===== config.mk =====
export PLATFORM = ihp-sg13g2
export DESIGN_NAME = regfile_mp_scoreboard
export DESIGN_NICKNAME = d
export VERILOG_FILES = /design/src/rtl/regfile_pkg.sv /design/src/rtl/regfile_mp_scoreboard_scoreboard.sv /design/src/rtl/regfile_mp_scoreboard.sv
export SDC_FILE = /design/constraint.sdc
export NUM_CORES = 2
export LEC_CHECK = 0
export ABC_AREA = 1
export BUFFER_PORTS_ARGS = -buffer_cell sg13g2_buf_2
export CORE_MARGIN = 20
export CORE_UTILIZATION = 63
export DETAILED_ROUTE_END_ITERATION = 7
export MAX_ROUTING_LAYER = Metal4
export PLACE_DENSITY = 0.83
export SYNTH_ARGS = -nofsm -noshare
export SYNTH_HDL_FRONTEND = slang
export SYNTH_SLANG_ARGS = --single-unit

===== constraint.sdc =====
create_clock -name clk -period 1 [get_ports clk]
set_input_delay 0.05 -clock clk [delete_from_list [all_inputs] [get_ports clk]]
set_output_delay 0.05 -clock clk [all_outputs]
set_load 0.02 [all_outputs]

===== src/rtl/regfile_pkg.sv =====
// Shared definitions for the multi-port register file and its scoreboard.
// Holds default geometry, the hardwired-zero address and the write-port
// winner resolution used by both the read bypass and the busy clear logic.
package regfile_pkg;

    localparam int DEF_DATA_WIDTH = 32;
    localparam int DEF_NUM_REGS   = 32;
    localparam int DEF_ADDR_WIDTH = 5;

    localparam int ZERO_ADDR = 0;

    // Write-port resolution works on fixed maximal widths so a single
    // function serves every parameterisation; callers zero-extend into these.
    localparam int MAX_WR = 2;
    localparam int MAX_AW = 8;
    localparam int WP_W   = 1;   // clog2(MAX_WR)

    typedef logic [MAX_WR-1:0]             wr_en_t;
    typedef logic [MAX_WR-1:0][MAX_AW-1:0] wr_addr_t;

    typedef struct packed {
        logic            hit;
        logic [WP_W-1:0] port;
    } wr_hit_t;

    // Ascending scan: a later (higher-index) port that also matches overrides
    // the earlier one, so the highest-index enabled writer wins.
    function automatic wr_hit_t wr_winner(input wr_en_t            en,
                                          input wr_addr_t          addr,
                                          input logic [MAX_AW-1:0] a);
        wr_hit_t res;
        res = '0;
        for (int p = 0; p < MAX_WR; p++) begin
            if (en[p] && (addr[p] == a)) begin
                res.hit  = 1'b1;
                res.port = WP_W'(p);
            end
        end
        return res;
    endfunction

    function automatic logic wr_hit(input wr_en_t            en,
                                    input wr_addr_t          addr,
                                    input logic [MAX_AW-1:0] a);
        wr_hit_t res;
        res = wr_winner(en, addr, a);
        return res.hit;
    endfunction

endpackage


===== src/rtl/regfile_mp_scoreboard_scoreboard.sv =====
// Per-register busy scoreboard: set on issue, cleared on writeback or flush.
// Ports: clk/rst_n; extended write enables/addresses; issue and flush controls;
// packed read addresses in, per-read-port busy (combinational) and raw busy vector out.
module rf_scoreboard
    import regfile_pkg::*;
#(
    parameter int NUM_REGS   = DEF_NUM_REGS,
    parameter int ADDR_WIDTH = DEF_ADDR_WIDTH,
    parameter int NUM_RD     = 2,
    parameter int ZERO_REG   = 1
) (
    input  logic                         clk,
    input  logic                         rst_n,
    input  wr_en_t                       i_wr_en,
    input  wr_addr_t                     i_wr_addr,
    input  logic                         i_iss_en,
    input  logic [ADDR_WIDTH-1:0]        i_iss_addr,
    input  logic                         i_flush,
    input  logic [NUM_RD*ADDR_WIDTH-1:0] i_rd_addr,
    output logic [NUM_RD-1:0]            o_rd_busy,
    output logic [NUM_REGS-1:0]          o_busy_vec
);

    logic [NUM_REGS-1:0]   r_busy;
    logic [NUM_REGS-1:0]   w_busy_nxt;
    logic [NUM_REGS-1:0]   w_wb_clr;
    logic [ADDR_WIDTH-1:0] w_rd_a [NUM_RD];

    // Priority: flush, then writeback clear, then issue set. Issue therefore
    // wins over both, since the freshly issued writer is still outstanding.
    always_comb begin
        w_wb_clr   = '0;
        w_busy_nxt = '0;
        for (int r = 0; r < NUM_REGS; r++) begin
            w_wb_clr[r]   = wr_hit(i_wr_en, i_wr_addr, MAX_AW'(r));
            w_busy_nxt[r] = i_flush ? 1'b0 : r_busy[r];
            if (w_wb_clr[r]) begin
                w_busy_nxt[r] = 1'b0;
            end
            if (i_iss_en && (i_iss_addr == ADDR_WIDTH'(r))) begin
                w_busy_nxt[r] = 1'b1;
            end
            if ((ZERO_REG != 0) && (r == ZERO_ADDR)) begin
                w_busy_nxt[r] = 1'b0;
            end
        end
    end

    always_ff @(posedge clk or negedge rst_n) begin
        if (!rst_n) begin
            r_busy <= '0;
        end else begin
            r_busy <= w_busy_nxt;
        end
    end

    // A same-cycle writeback bypasses the data, so the operand is ready now.
    always_comb begin
        o_rd_busy = '0;
        for (int k = 0; k < NUM_RD; k++) begin
            w_rd_a[k]    = i_rd_addr[k*ADDR_WIDTH +: ADDR_WIDTH];
            o_rd_busy[k] = rst_n && r_busy[w_rd_a[k]]
                         && !wr_hit(i_wr_en, i_wr_addr, MAX_AW'(w_rd_a[k]))
                         && !((ZERO_REG != 0) && (w_rd_a[k] == ADDR_WIDTH'(ZERO_ADDR)));
        end
    end

    assign o_busy_vec = r_busy;

endmodule


===== src/rtl/regfile_mp_scoreboard.sv =====
// Multi-port integer register file with same-cycle write-to-read bypass and busy scoreboard.
// Ports: clk/rst_n; NUM_RD packed read addr/data/busy; NUM_WR packed write en/addr/data;
// issue (i_iss_en/i_iss_addr), i_flush, and o_busy_vec raw scoreboard state.
module regfile_mp_scoreboard
    import regfile_pkg::*;
#(
    parameter int DATA_WIDTH = DEF_DATA_WIDTH,
    parameter int NUM_REGS   = DEF_NUM_REGS,
    parameter int ADDR_WIDTH = DEF_ADDR_WIDTH,
    parameter int NUM_RD     = 2,
    parameter int NUM_WR     = 1,
    parameter int ZERO_REG   = 1
) (
    input  logic                         clk,
    input  logic                         rst_n,
    input  logic [NUM_RD*ADDR_WIDTH-1:0] i_rd_addr,
    output logic [NUM_RD*DATA_WIDTH-1:0] o_rd_data,
    output logic [NUM_RD-1:0]            o_rd_busy,
    input  logic [NUM_WR-1:0]            i_wr_en,
    input  logic [NUM_WR*ADDR_WIDTH-1:0] i_wr_addr,
    input  logic [NUM_WR*DATA_WIDTH-1:0] i_wr_data,
    input  logic                         i_iss_en,
    input  logic [ADDR_WIDTH-1:0]        i_iss_addr,
    input  logic                         i_flush,
    output logic [NUM_REGS-1:0]          o_busy_vec
);

    logic [DATA_WIDTH-1:0] r_regs [NUM_REGS];

    wr_en_t                w_wr_en_ext;
    wr_addr_t              w_wr_addr_ext;
    logic [DATA_WIDTH-1:0] w_wr_dat [MAX_WR];
    logic [ADDR_WIDTH-1:0] w_rd_a   [NUM_RD];
    wr_hit_t               w_rd_hit [NUM_RD];

    // Unused write-port slots stay disabled so the shared resolver ignores them.
    always_comb begin
        w_wr_en_ext   = '0;
        w_wr_addr_ext = '0;
        for (int p = 0; p < MAX_WR; p++) begin
            w_wr_dat[p] = '0;
        end
        for (int p = 0; p < NUM_WR; p++) begin
            w_wr_en_ext[p]   = i_wr_en[p];
            w_wr_addr_ext[p] = MAX_AW'(i_wr_addr[p*ADDR_WIDTH +: ADDR_WIDTH]);
            w_wr_dat[p]      = i_wr_data[p*DATA_WIDTH +: DATA_WIDTH];
        end
    end

    // Ports are applied in ascending order; the last non-blocking assignment
    // to a shared address lands, so the higher-index port wins.
    always_ff @(posedge clk or negedge rst_n) begin
        if (!rst_n) begin
            for (int i = 0; i < NUM_REGS; i++) begin
                r_regs[i] <= '0;
            end
        end else begin
            for (int p = 0; p < NUM_WR; p++) begin
                if (i_wr_en[p] &&
                    !((ZERO_REG != 0) &&
                      (i_wr_addr[p*ADDR_WIDTH +: ADDR_WIDTH] == ADDR_WIDTH'(ZERO_ADDR)))) begin
                    r_regs[i_wr_addr[p*ADDR_WIDTH +: ADDR_WIDTH]] <= i_wr_data[p*DATA_WIDTH +: DATA_WIDTH];
                end
            end
        end
    end

    // Read mux: hardwired zero, then bypass from the winning writer, then storage.
    // Outputs are held at zero while reset is asserted, even if writes are driven.
    always_comb begin
        o_rd_data = '0;
        for (int k = 0; k < NUM_RD; k++) begin
            w_rd_a[k]   = i_rd_addr[k*ADDR_WIDTH +: ADDR_WIDTH];
            w_rd_hit[k] = wr_winner(w_wr_en_ext, w_wr_addr_ext, MAX_AW'(w_rd_a[k]));
            if (!rst_n) begin
                o_rd_data[k*DATA_WIDTH +: DATA_WIDTH] = '0;
            end else if ((ZERO_REG != 0) && (w_rd_a[k] == ADDR_WIDTH'(ZERO_ADDR))) begin
                o_rd_data[k*DATA_WIDTH +: DATA_WIDTH] = '0;
            end else if (w_rd_hit[k].hit) begin
                o_rd_data[k*DATA_WIDTH +: DATA_WIDTH] = w_wr_dat[w_rd_hit[k].port];
            end else begin
                o_rd_data[k*DATA_WIDTH +: DATA_WIDTH] = r_regs[w_rd_a[k]];
            end
        end
    end

    rf_scoreboard #(
        .NUM_REGS   (NUM_REGS),
        .ADDR_WIDTH (ADDR_WIDTH),
        .NUM_RD     (NUM_RD),
        .ZERO_REG   (ZERO_REG)
    ) u_scoreboard (
        .clk        (clk),
        .rst_n      (rst_n),
        .i_wr_en    (w_wr_en_ext),
        .i_wr_addr  (w_wr_addr_ext),
        .i_iss_en   (i_iss_en),
        .i_iss_addr (i_iss_addr),
        .i_flush    (i_flush),
        .i_rd_addr  (i_rd_addr),
        .o_rd_busy  (o_rd_busy),
        .o_busy_vec (o_busy_vec)
    );

endmodule


===== ihp-sg13g2_excerpts/config.mk =====
# From ihp-sg13g2/config.mk (excerpt)
# The design's config.mk overrides what is set with ?=.
export DONT_USE_CELLS += \
sg13g2_lgcp_1 \
sg13g2_sighold \
sg13g2_slgcp_1 \
sg13g2_dfrbp_2
export MIN_ROUTING_LAYER    ?= Metal2
export MAX_ROUTING_LAYER    ?= Metal5

===== ihp-sg13g2_excerpts/tech.lef =====
# From ihp-sg13g2/lef/sg13g2_tech.lef (excerpt)
LAYER Metal1
  TYPE ROUTING ;
  DIRECTION HORIZONTAL ;
  PITCH 0.42 ;
  WIDTH 0.16 ;
END Metal1
LAYER Metal2
  TYPE ROUTING ;
  DIRECTION VERTICAL ;
  PITCH 0.48 ;
  WIDTH 0.20 ;
END Metal2
LAYER Metal3
  TYPE ROUTING ;
  DIRECTION HORIZONTAL ;
  PITCH 0.42 ;
  WIDTH 0.20 ;
END Metal3
LAYER Metal4
  TYPE ROUTING ;
  DIRECTION VERTICAL ;
  PITCH 0.48 ;
  WIDTH 0.20 ;
END Metal4
LAYER Metal5
  TYPE ROUTING ;
  DIRECTION HORIZONTAL ;
  PITCH 0.42 ;
  WIDTH 0.20 ;
END Metal5
# From ihp-sg13g2/lef/sg13g2_stdcell.lef (excerpt)
SITE CoreSite
  CLASS CORE ;
  SIZE 0.48 BY 3.78 ;
END CoreSite

===== ihp-sg13g2_excerpts/setRC.tcl =====
# From ihp-sg13g2/setRC.tcl (excerpt)
# Resistance in kohm and capacitance in pF, per um of wire. Final timing uses extracted values instead.
set_layer_rc -layer Metal2 -resistance 2.53519E-03 -capacitance 1.69121E-04
set_layer_rc -layer Metal3 -resistance 1.54329E-03 -capacitance 1.82832E-04
set_layer_rc -layer Metal4 -resistance 6.31424E-04 -capacitance 1.66454E-04
set_layer_rc -layer Metal5 -resistance 6.84051E-04 -capacitance 8.57431E-05
set_wire_rc -signal -resistance 2.07259E-03 -capacitance 1.73072E-04
set_wire_rc -clock -resistance 2.48603E-03 -capacitance 1.44812E-04

===== ihp-sg13g2_excerpts/cells.lib =====
/* Parts of the Liberty data used for synthesis and timing (excerpt, values as in the source).
   Cells: for some kinds of gate, the type with the most total area after synthesis. Some cells of
   the worst setup path after synthesis are included. Some of that path's arcs have their delay
   table, in full. Other cells, attributes and tables are omitted. */
/* ihp-sg13g2/lib/sg13g2_stdcell_typ_1p20V_25C.lib */
library (sg13g2_stdcell_typ_1p20V_25C) {
  delay_model : table_lookup;
  capacitive_load_unit (1,pf);
  leakage_power_unit : "1pW";
  time_unit : "1ns";
  voltage_unit : "1V";
  nom_temperature : 25;
  nom_voltage : 1.2;
  operating_conditions (sg13g2_stdcell_typ_1p20V_25C) {
    process : 1;
    temperature : 25;
    voltage : 1.2;
  }
  lu_table_template (TIMING_DELAY_7x7ds1) {
    variable_1 : input_net_transition;
    variable_2 : total_output_net_capacitance;
  }
  cell (sg13g2_a21oi_1) {
    area : 9.072;
    pin (Y) {
      direction : "output";
      function : "!((A1*A2)+B1)";
      timing () {
        related_pin : "A2";
        timing_sense : negative_unate;
        timing_type : combinational;
        cell_rise (TIMING_DELAY_7x7ds1) {
          index_1 ("0.0186, 0.0966, 0.174, 0.3294, 0.6408, 1.263, 2.5074");
          index_2 ("0.001, 0.0234, 0.039, 0.0648, 0.108, 0.18, 0.3");
          values ( \
            "0.0549455, 0.186451, 0.276798, 0.42621, 0.675843, 1.09195, 1.7847", \
            "0.0831245, 0.219637, 0.310125, 0.459486, 0.709508, 1.12567, 1.81979", \
            "0.100136, 0.247476, 0.338835, 0.488364, 0.738427, 1.15533, 1.84734", \
            "0.12236, 0.296557, 0.393826, 0.546295, 0.796906, 1.21322, 1.90683", \
            "0.149599, 0.375366, 0.487611, 0.654506, 0.914106, 1.33362, 2.02739", \
            "0.180584, 0.486707, 0.627909, 0.826543, 1.11728, 1.56075, 2.26428", \
            "0.221985, 0.635455, 0.826465, 1.08257, 1.43728, 1.94731, 2.70578" \
          );
        }
      }
    }
    pin (A1) {
      direction : "input";
      capacitance : 0.00301392;
    }
    pin (A2) {
      direction : "input";
      capacitance : 0.00304949;
    }
    pin (B1) {
      direction : "input";
      capacitance : 0.00287829;
    }
  }
  cell (sg13g2_dfrbpq_1) {
    area : 48.9888;
    cell_leakage_power : 510.516;
    pin (Q) {
      direction : "output";
      function : "IQ";
    }
    pin (CLK) {
      direction : "input";
      capacitance : 0.00276968;
    }
    pin (D) {
      direction : "input";
      capacitance : 0.00141962;
    }
    pin (RESET_B) {
      direction : "input";
      capacitance : 0.00508666;
    }
    ff (IQ,IQN) {
      clear : "RESET_B'";
      clocked_on : "CLK";
      next_state : "D";
    }
  }
  cell (sg13g2_inv_4) {
    area : 10.8864;
    pin (Y) {
      direction : "output";
      function : "!(A)";
      timing () {
        related_pin : "A";
        timing_sense : negative_unate;
        timing_type : combinational;
        cell_rise (TIMING_DELAY_7x7ds1) {
          index_1 ("0.0186, 0.0966, 0.174, 0.3294, 0.6408, 1.263, 2.5074");
          index_2 ("0.001, 0.0936, 0.156, 0.2592, 0.432, 0.72, 1.2");
          values ( \
            "0.01671, 0.0844096, 0.127816, 0.19952, 0.319393, 0.519524, 0.852236", \
            "0.031066, 0.126824, 0.17191, 0.243966, 0.363921, 0.563875, 0.897199", \
            "0.0379709, 0.16034, 0.210845, 0.285806, 0.406411, 0.6062, 0.939507", \
            "0.0459545, 0.212193, 0.275806, 0.363018, 0.491678, 0.694287, 1.02737", \
            "0.0547583, 0.287164, 0.373185, 0.487323, 0.642389, 0.864387, 1.20605", \
            "0.0626853, 0.384039, 0.507319, 0.662527, 0.868879, 1.14411, 1.53181", \
            "0.0663318, 0.503964, 0.678712, 0.903827, 1.19042, 1.56368, 2.05668" \
          );
        }
      }
    }
    pin (A) {
      direction : "input";
      capacitance : 0.0112211;
    }
  }
  cell (sg13g2_nand2_1) {
    area : 7.2576;
    cell_leakage_power : 81.2456;
    pin (Y) {
      direction : "output";
      function : "!(A*B)";
    }
    pin (A) {
      direction : "input";
      capacitance : 0.00288593;
    }
    pin (B) {
      direction : "input";
      capacitance : 0.00297812;
    }
  }
  cell (sg13g2_o21ai_1) {
    area : 9.072;
    cell_leakage_power : 126.64;
    pin (Y) {
      direction : "output";
      function : "!((A1+A2)*B1)";
    }
    pin (A1) {
      direction : "input";
      capacitance : 0.00337155;
    }
    pin (A2) {
      direction : "input";
      capacitance : 0.0033406;
    }
    pin (B1) {
      direction : "input";
      capacitance : 0.00320963;
    }
  }
}

After elaboration in Yosys (flattened, before gate mapping) --
Cells that the tools add are included.
Storage, ports and cells: output and inout port bits 98, flip-flop bits (word level) 1055, logic and storage cells 372
Cells by class: equality and inequality tests 64, magnitude comparators 8, bitwise operators 5, muxes and demuxes 121, reductions and logical operators 111
Operator list (number):
- bitwise mux 1024 bit | 1
- two-way mux 32 bit | 17
- binary-select mux 32 bit (select 5 bit) | 2
- demux 32 bit (select 5 bit) | 1
- equality test 5 bit, second input constant | 32
- nonzero test 3 bit | 31
- equality test 5 x 4 -> 1 bit, second input constant | 16
- logical AND 1 bit | 72
- two-way mux 2 bit | 33
- two-way mux 1 bit | 65
- equality test 5 x 3 -> 1 bit, second input constant | 8
- equality test 5 x 2 -> 1 bit, second input constant | 4
- greater-or-equal comparator 6 bit, second input constant | 3
- inverter 5 -> 6 bit | 3
- logical NOT 5 bit | 3
- less-than comparator 5 x 6 -> 1 bit, second input constant | 2
- binary-select mux 1 bit (select 5 bit) | 2
- equality test 5 x 1 -> 1 bit, second input constant | 2
- equality test 5 bit | 2
- less-than comparator 6 x 1 -> 1 bit, second input constant | 1
- logical NOT 1 bit | 5
- greater-or-equal comparator 2 bit, second input constant | 2
- inverter 1 -> 2 bit | 2

Longest topological paths before layout --
depth after elaboration 10, depth in mapped cells 15, mapped depth without buffers 12

By module --
Synthesis repeated with hierarchy kept, for this count alone.
Unflattened totals: cells, all modules 8427, area total of the unflattened synthesis 118008.3 µm²
By module, submodules not included:
- regfile_mp_scoreboard | sequential area each 48596.9 µm², instances 1, area an instance 112570.6 µm², cells an instance 7908
- rf_scoreboard | sequential area each 1518.7 µm², instances 1, area an instance 5437.7 µm², cells an instance 519

Least setup slack after synthesis --
OpenSTA, ideal clock, no wires.
path type input-to-output, start point input i_rd_addr[7], end point output o_rd_data[52], required time 0.950 ns, arrival time 1.001 ns, stages 13, path slack -0.051 ns, path buffers 6, cells stage by stage buf_16 -> inv_4 -> buf_16 -> nor2_2 -> buf_8 -> buf_16 -> buf_16 -> buf_16 -> nand2_1 -> nand4_1 -> nand3_1 -> nand3_1 -> a21oi_1
Between the ends: cells in the longest elaborated chain, start to end 7, elaborated cells between the ends (all ways) 11, those cells by class 1 x eq/ne; 7 x mux; 1 x bitwise; 2 x reduce/logical
Ends and longest elaborated chain:
- from (decl) | line regfile_mp_scoreboard.sv:16 | input logic [NUM_RD*ADDR_WIDTH-1:0] i_rd_addr,
- inverter 5 -> 6 bit (implied by the code) | line regfile_mp_scoreboard.sv:82 | o_rd_data[k*DATA_WIDTH +: DATA_WIDTH] = r_regs[w_rd_a[k]];
- binary-select mux 32 bit (select 5 bit) | line regfile_mp_scoreboard.sv:82
- two-way mux 32 bit (implied by the code) (2 in a row) | line regfile_mp_scoreboard.sv:82
- two-way mux 32 bit | line regfile_mp_scoreboard.sv:79 | end else if (w_rd_hit[k].hit) begin
- two-way mux 32 bit * | line regfile_mp_scoreboard.sv:77 | end else if ((ZERO_REG != 0) && (w_rd_a[k] == ADDR_WIDTH'(ZERO_ADDR))) begin
- two-way mux 32 bit * | line regfile_mp_scoreboard.sv:75 | if (!rst_n) begin
- to (decl) | line regfile_mp_scoreboard.sv:17 | output logic [NUM_RD*DATA_WIDTH-1:0] o_rd_data,
Every way passes the cells marked *; elsewhere a longest branch is shown, timed or not. The select of a mux whose other input is x is not followed.

Worst setup path in the final report --
start point register r_regs[260] (netlist name), end point output o_rd_data[4]
Between the ends: cells in the longest elaborated chain, start to end 6
Ends and longest elaborated chain:
- from (decl) | line regfile_mp_scoreboard.sv:28 | logic [DATA_WIDTH-1:0] r_regs [NUM_REGS];
- from (signal, indexed assignment) | line regfile_mp_scoreboard.sv:62 | r_regs[i_wr_addr[p*ADDR_WIDTH +: ADDR_WIDTH]] <= i_wr_data[p*DATA_WIDTH +: DATA_WIDTH];
- binary-select mux 32 bit (select 5 bit) | line regfile_mp_scoreboard.sv:82
- two-way mux 32 bit (implied by the code) (2 in a row) | line regfile_mp_scoreboard.sv:82
- two-way mux 32 bit | line regfile_mp_scoreboard.sv:79
- two-way mux 32 bit | line regfile_mp_scoreboard.sv:77
- two-way mux 32 bit | line regfile_mp_scoreboard.sv:75
Every way passes these cells. The select of a mux whose other input is x is not followed.

Use of the excerpt's cells after synthesis --
Instances and area:
- dfrbpq_1 | number 1023, area 50115.5 µm²
- nand2_1 | number 2114, area 15342.6 µm²
- o21ai_1 | number 1616, area 14660.4 µm²
- a21oi_1 | number 687, area 6232.5 µm²
- inv_4 | number 5, area 54.4 µm²
- other types (29) | number 2934, area 30552.9 µm²
- all cells | number 8379, area 116958.3 µm²

Worst setup path after synthesis, arc by arc --
OpenSTA, ideal clock, no wires.
Launch: path type input-to-output, input arrival 0.0500 ns
Arc by arc:
- buf_16 | arc A to X, edges fall to fall, input slew 0.0000 ns, fanout 8, load capacitance 0.0530 pF, cell delay 0.0635 ns, arrival at the output 0.1135 ns
- inv_4 | arc A to Y, edges fall to rise, input slew 0.0252 ns, fanout 1, load capacitance 0.0173 pF, cell delay 0.0303 ns, arrival at the output 0.1438 ns
- buf_16 | arc A to X, edges rise to rise, input slew 0.0264 ns, fanout 8, load capacitance 0.0821 pF, cell delay 0.0758 ns, arrival at the output 0.2196 ns
- nor2_2 | arc B to Y, edges rise to fall, input slew 0.0345 ns, fanout 1, load capacitance 0.0084 pF, cell delay 0.0342 ns, arrival at the output 0.2538 ns
- buf_8 | arc A to X, edges fall to fall, input slew 0.0285 ns, fanout 5, load capacitance 0.0393 pF, cell delay 0.0813 ns, arrival at the output 0.3351 ns
- buf_16 | arc A to X, edges fall to fall, input slew 0.0305 ns, fanout 10, load capacitance 0.0785 pF, cell delay 0.0826 ns, arrival at the output 0.4177 ns
- buf_16 | arc A to X, edges fall to fall, input slew 0.0309 ns, fanout 10, load capacitance 0.0531 pF, cell delay 0.0782 ns, arrival at the output 0.4959 ns
- buf_16 | arc A to X, edges fall to fall, input slew 0.0262 ns, fanout 10, load capacitance 0.0392 pF, cell delay 0.0736 ns, arrival at the output 0.5695 ns
- nand2_1 | arc A to Y, edges fall to rise, input slew 0.0235 ns, fanout 1, load capacitance 0.0031 pF, cell delay 0.0303 ns, arrival at the output 0.5998 ns
- nand4_1 | arc C to Y, edges rise to fall, input slew 0.0280 ns, fanout 1, load capacitance 0.0028 pF, cell delay 0.0970 ns, arrival at the output 0.6968 ns
- nand3_1 | arc A to Y, edges fall to rise, input slew 0.0760 ns, fanout 1, load capacitance 0.0031 pF, cell delay 0.0504 ns, arrival at the output 0.7472 ns
- nand3_1 | arc B to Y, edges rise to fall, input slew 0.0406 ns, fanout 1, load capacitance 0.0030 pF, cell delay 0.0730 ns, arrival at the output 0.8201 ns
- a21oi_1 | arc A2 to Y, edges fall to rise, input slew 0.0534 ns, fanout 1, load capacitance 0.0200 pF, cell delay 0.1810 ns, arrival at the output 1.0011 ns
End of the path: arrival time 1.0011 ns, required time 0.9500 ns, path slack -0.0511 ns

==> impl_metrics.toml <==
[pwr]
p_clk_frac = 0.300
switchingPower_w = 0.0353
leakage_nw = 4030
p_per_area_nw_per_um2 = 922
power.internal_w = 0.101
combPwrFrac = 0.184
seqPwrFrac = 0.516
p_sw_frac = 0.259
vdd_drop_max_v = 0.0290

[sta]
drv_slew = 0
period_needed_ns = 1.97
fin_crit_sh = 1.97
skew_ns = 0
setup_violations = 334
hold_viol_final = 0
rsz0062_at_grt = "yes"
drv_fanout = 2
max_freq_mhz = 508
worstMarginPinSlew_ns = 0.465
max_slew_margin = 0.815
setup_slack_ns = -0.968

[synth]
synth-main-ff-cell = "dfrbpq_1"
synth_area_leaders = "dfrbpq_1 43%, nand2_1 13%, o21ai_1 13%, nand3_1 5.9%, a21oi_1 5.3%"
synth.most_common_cell = "nand2_1"
yosysTopAreaCellShare = 0.428
syn_nets = 8436
synth_top_area_cell = "dfrbpq_1"
syn_inst = 8379
netlist_area_um2 = 117000
syn_avg_cell_area_um2 = 14.0
seq_area_frac_synth = 0.428
synthTopCellsByCount = "2,114 x nand2_1, 1,616 x o21ai_1, 1,023 x dfrbpq_1"
yosys_register_bits = 1023
synth.distinct_cells = 34
synth_warnings = 1

[routing]
vias = 88686
ant_nets = 0
wire_per_inst_um = 48.6
firstDrtPassIters = 8
route.detailed.drc = 92
drt_iter0_drc = 17793
viasPerCell = 8.64
wl_mm = 498

[placement]
dpl-instance-area_um2 = 133000
portBuffers = 153
dp_hpwl_mm = 273
gp_congestion = 0.694

[cells_and_area]
fin_nets = 10317
finalInstanceArea_um2 = 147000
final.fill_count = 5405
multi_input_area_um2 = 52500
syn2layout_area_growth_pct = 26.0
utilization = 0.801
final-seq-area_um2 = 50600
drive_above_1_share = 0.251

[floorplan]
coreArea_um2 = 184000
tap_cells = 0
start_util = 0.636
die-area_um2 = 222000
ios = 155
die_w_um = 471
die_y_um = 471
rows = 113

[critical_path]
startpoint_type = "register"
critPathLaunch = "r_regs[260]"
r2r_end = "r_regs[3]"
path_class = "reg -> out"
r2r_start = "r_regs[3]"
rrSetupSlack_ns = 0.07
cp-end-kind = "output port"
required_ns = 0.95
crit_arrival_ns = 1.92
reg2reg_depth = 3
cp_max_fo = 2
crit_end = "o_rd_data[4]"

[cts]
cts_sinks = 1023
clk_latency_ns = 0.48
cts_tree = "built"
cts.htree.levels = 5
clock_path_buffers = 4
clkTransAtPathRegs_ns = 0.03
clock-root-buffer = "buf_16"
numCtsBuffers = 177

[global_route]
overflow = 0
first_global_vias = 74019
antenna_found_initial = 0
track_usage = 0.342
grt_max_degree = 17
grt_pass1_wl_mm = 633

[hold_path]
hp-class = "in -> reg"

[status]
outcome = "finished with violations"
violations = "DRC, fanout limit, setup timing"

[flow_run]
maxCapViolations = 0
cell usage in the layout, fill, tap and decap left out, types with 230 or more instances in the layout:
cell type,count
inv_1,419
nand2_1,1914
dfrbpq_2,289
buf_2,439
a21oi_1,470
buf_8,532
nand2b_1,262
nand2_2,230
o21ai_1,1616
dfrbpq_1,734
buf_4,281
buf_16,236
buf_1,1159
nand3_1,758
power groups by stage:
stage,clock (W),sequential (W),combinational (W)
2_1_floorplan,0,0.0676,0.0114
4_1_cts,0.0388,0.0688,0.0206
5_1_grt,0.0410,0.0701,0.0256
6_report,0.0408,0.0701,0.0250
3_5_place_dp,0,0.0686,0.0187
3_3_place_gp,0,0.0684,0.0176
state kept, by name, indices dropped and copies added, names as in the netlist:
name,flops
u_scoreboard.o_busy_vec,31
r_regs,992
worst min-delay path by stage:
stage	start	endpoint	slack (ns)	cells past startpoint
4_1_cts	i_wr_data[17]	r_regs[177]	0.003	4
2_1_floorplan	rst_n	r_regs[0]	0.15	0
3_3_place_gp	i_iss_addr[3]	u_scoreboard.o_busy_vec[12]	0.27	3
6_report	i_wr_data[12]	r_regs[652]	0.12	4
5_1_grt	i_wr_data[9]	r_regs[937]	0.06	3
3_5_place_dp	r_regs[647]	r_regs[647]	0.28	2
per-layer routing:
metal,vias to the layer above,GRT usage,routed length [um]
Metal5,-,-,0
Metal4,0,0.0996,139000
Metal3,17139,0.354,194000
Metal2,39480,0.569,165000
Metal1,32067,-,-
cell families after synthesis:
| kind of cell | Yosys count | share of synthesized area |
|---|---|---|
| xor gates and xnor gates | 6 | 0.000745 |
| buffers and inverters | 1410 | 0.143 |
| AOI/OAI and AO/OA | 2360 | 0.184 |
| and+or+nand+nor | 3579 | 0.244 |
| other | 1 | 0.0000621 |
| DFF | 1023 | 0.428 |
stage by stage:
stage | total power [W] | setup TNS [ns] | hold WS [ns] | cells | setup WS, ns
after floorplan | 0.0791 | -0.0175 | 0.147 | 8379 | -0.0175
after global placement | 0.0859 | -184.87 | 0.270 | 9904 | -0.755
after detailed placement | 0.0873 | -255.83 | 0.280 | 9919 | -0.978
after CTS | 0.128 | -40.57 | 0.00289 | 10204 | -0.667
after global routing | 0.137 | -50.16 | 0.0567 | 10259 | -1.02
final | 0.136 | -60.68 | 0.124 | 10260 | -0.968
timing repair:
| item | CTS | global route |
|---|---|---|
| pin swaps | 313 | 356 |
| setup buffers | 76 | 62 |
| gates resized for setup | 679 | 474 |
| setup endpoints to repair | 85 | 189 |
| hold buffers | 41 | 1 |
| hold endpoints to repair | 134 | 4 |
cell type report:
type                       instances  share of cell area
antenna                            1           0.0000369
clock buffer                     177              0.0545
clock inverter                     1           0.0000369
inverter                         602              0.0258
multi-input combinational       5945               0.356
sequential                      1023               0.344
tie                                1           0.0000493
timing repair buffer            2510               0.220
critical path, stage by stage, from the launching register on:
cell and delay (ns):
dfrbpq_2 0.22, inv_4 0.05, buf_1 0.09, a21oi_2 0.08
o21ai_1 0.09, nand3_1 0.08, a21oi_2 0.19, nor2_2 0.23
nand2_2 0.13, a21oi_2 0.13, buf_8 0.11
No activity file was read; power rests on OpenSTA's default activity.
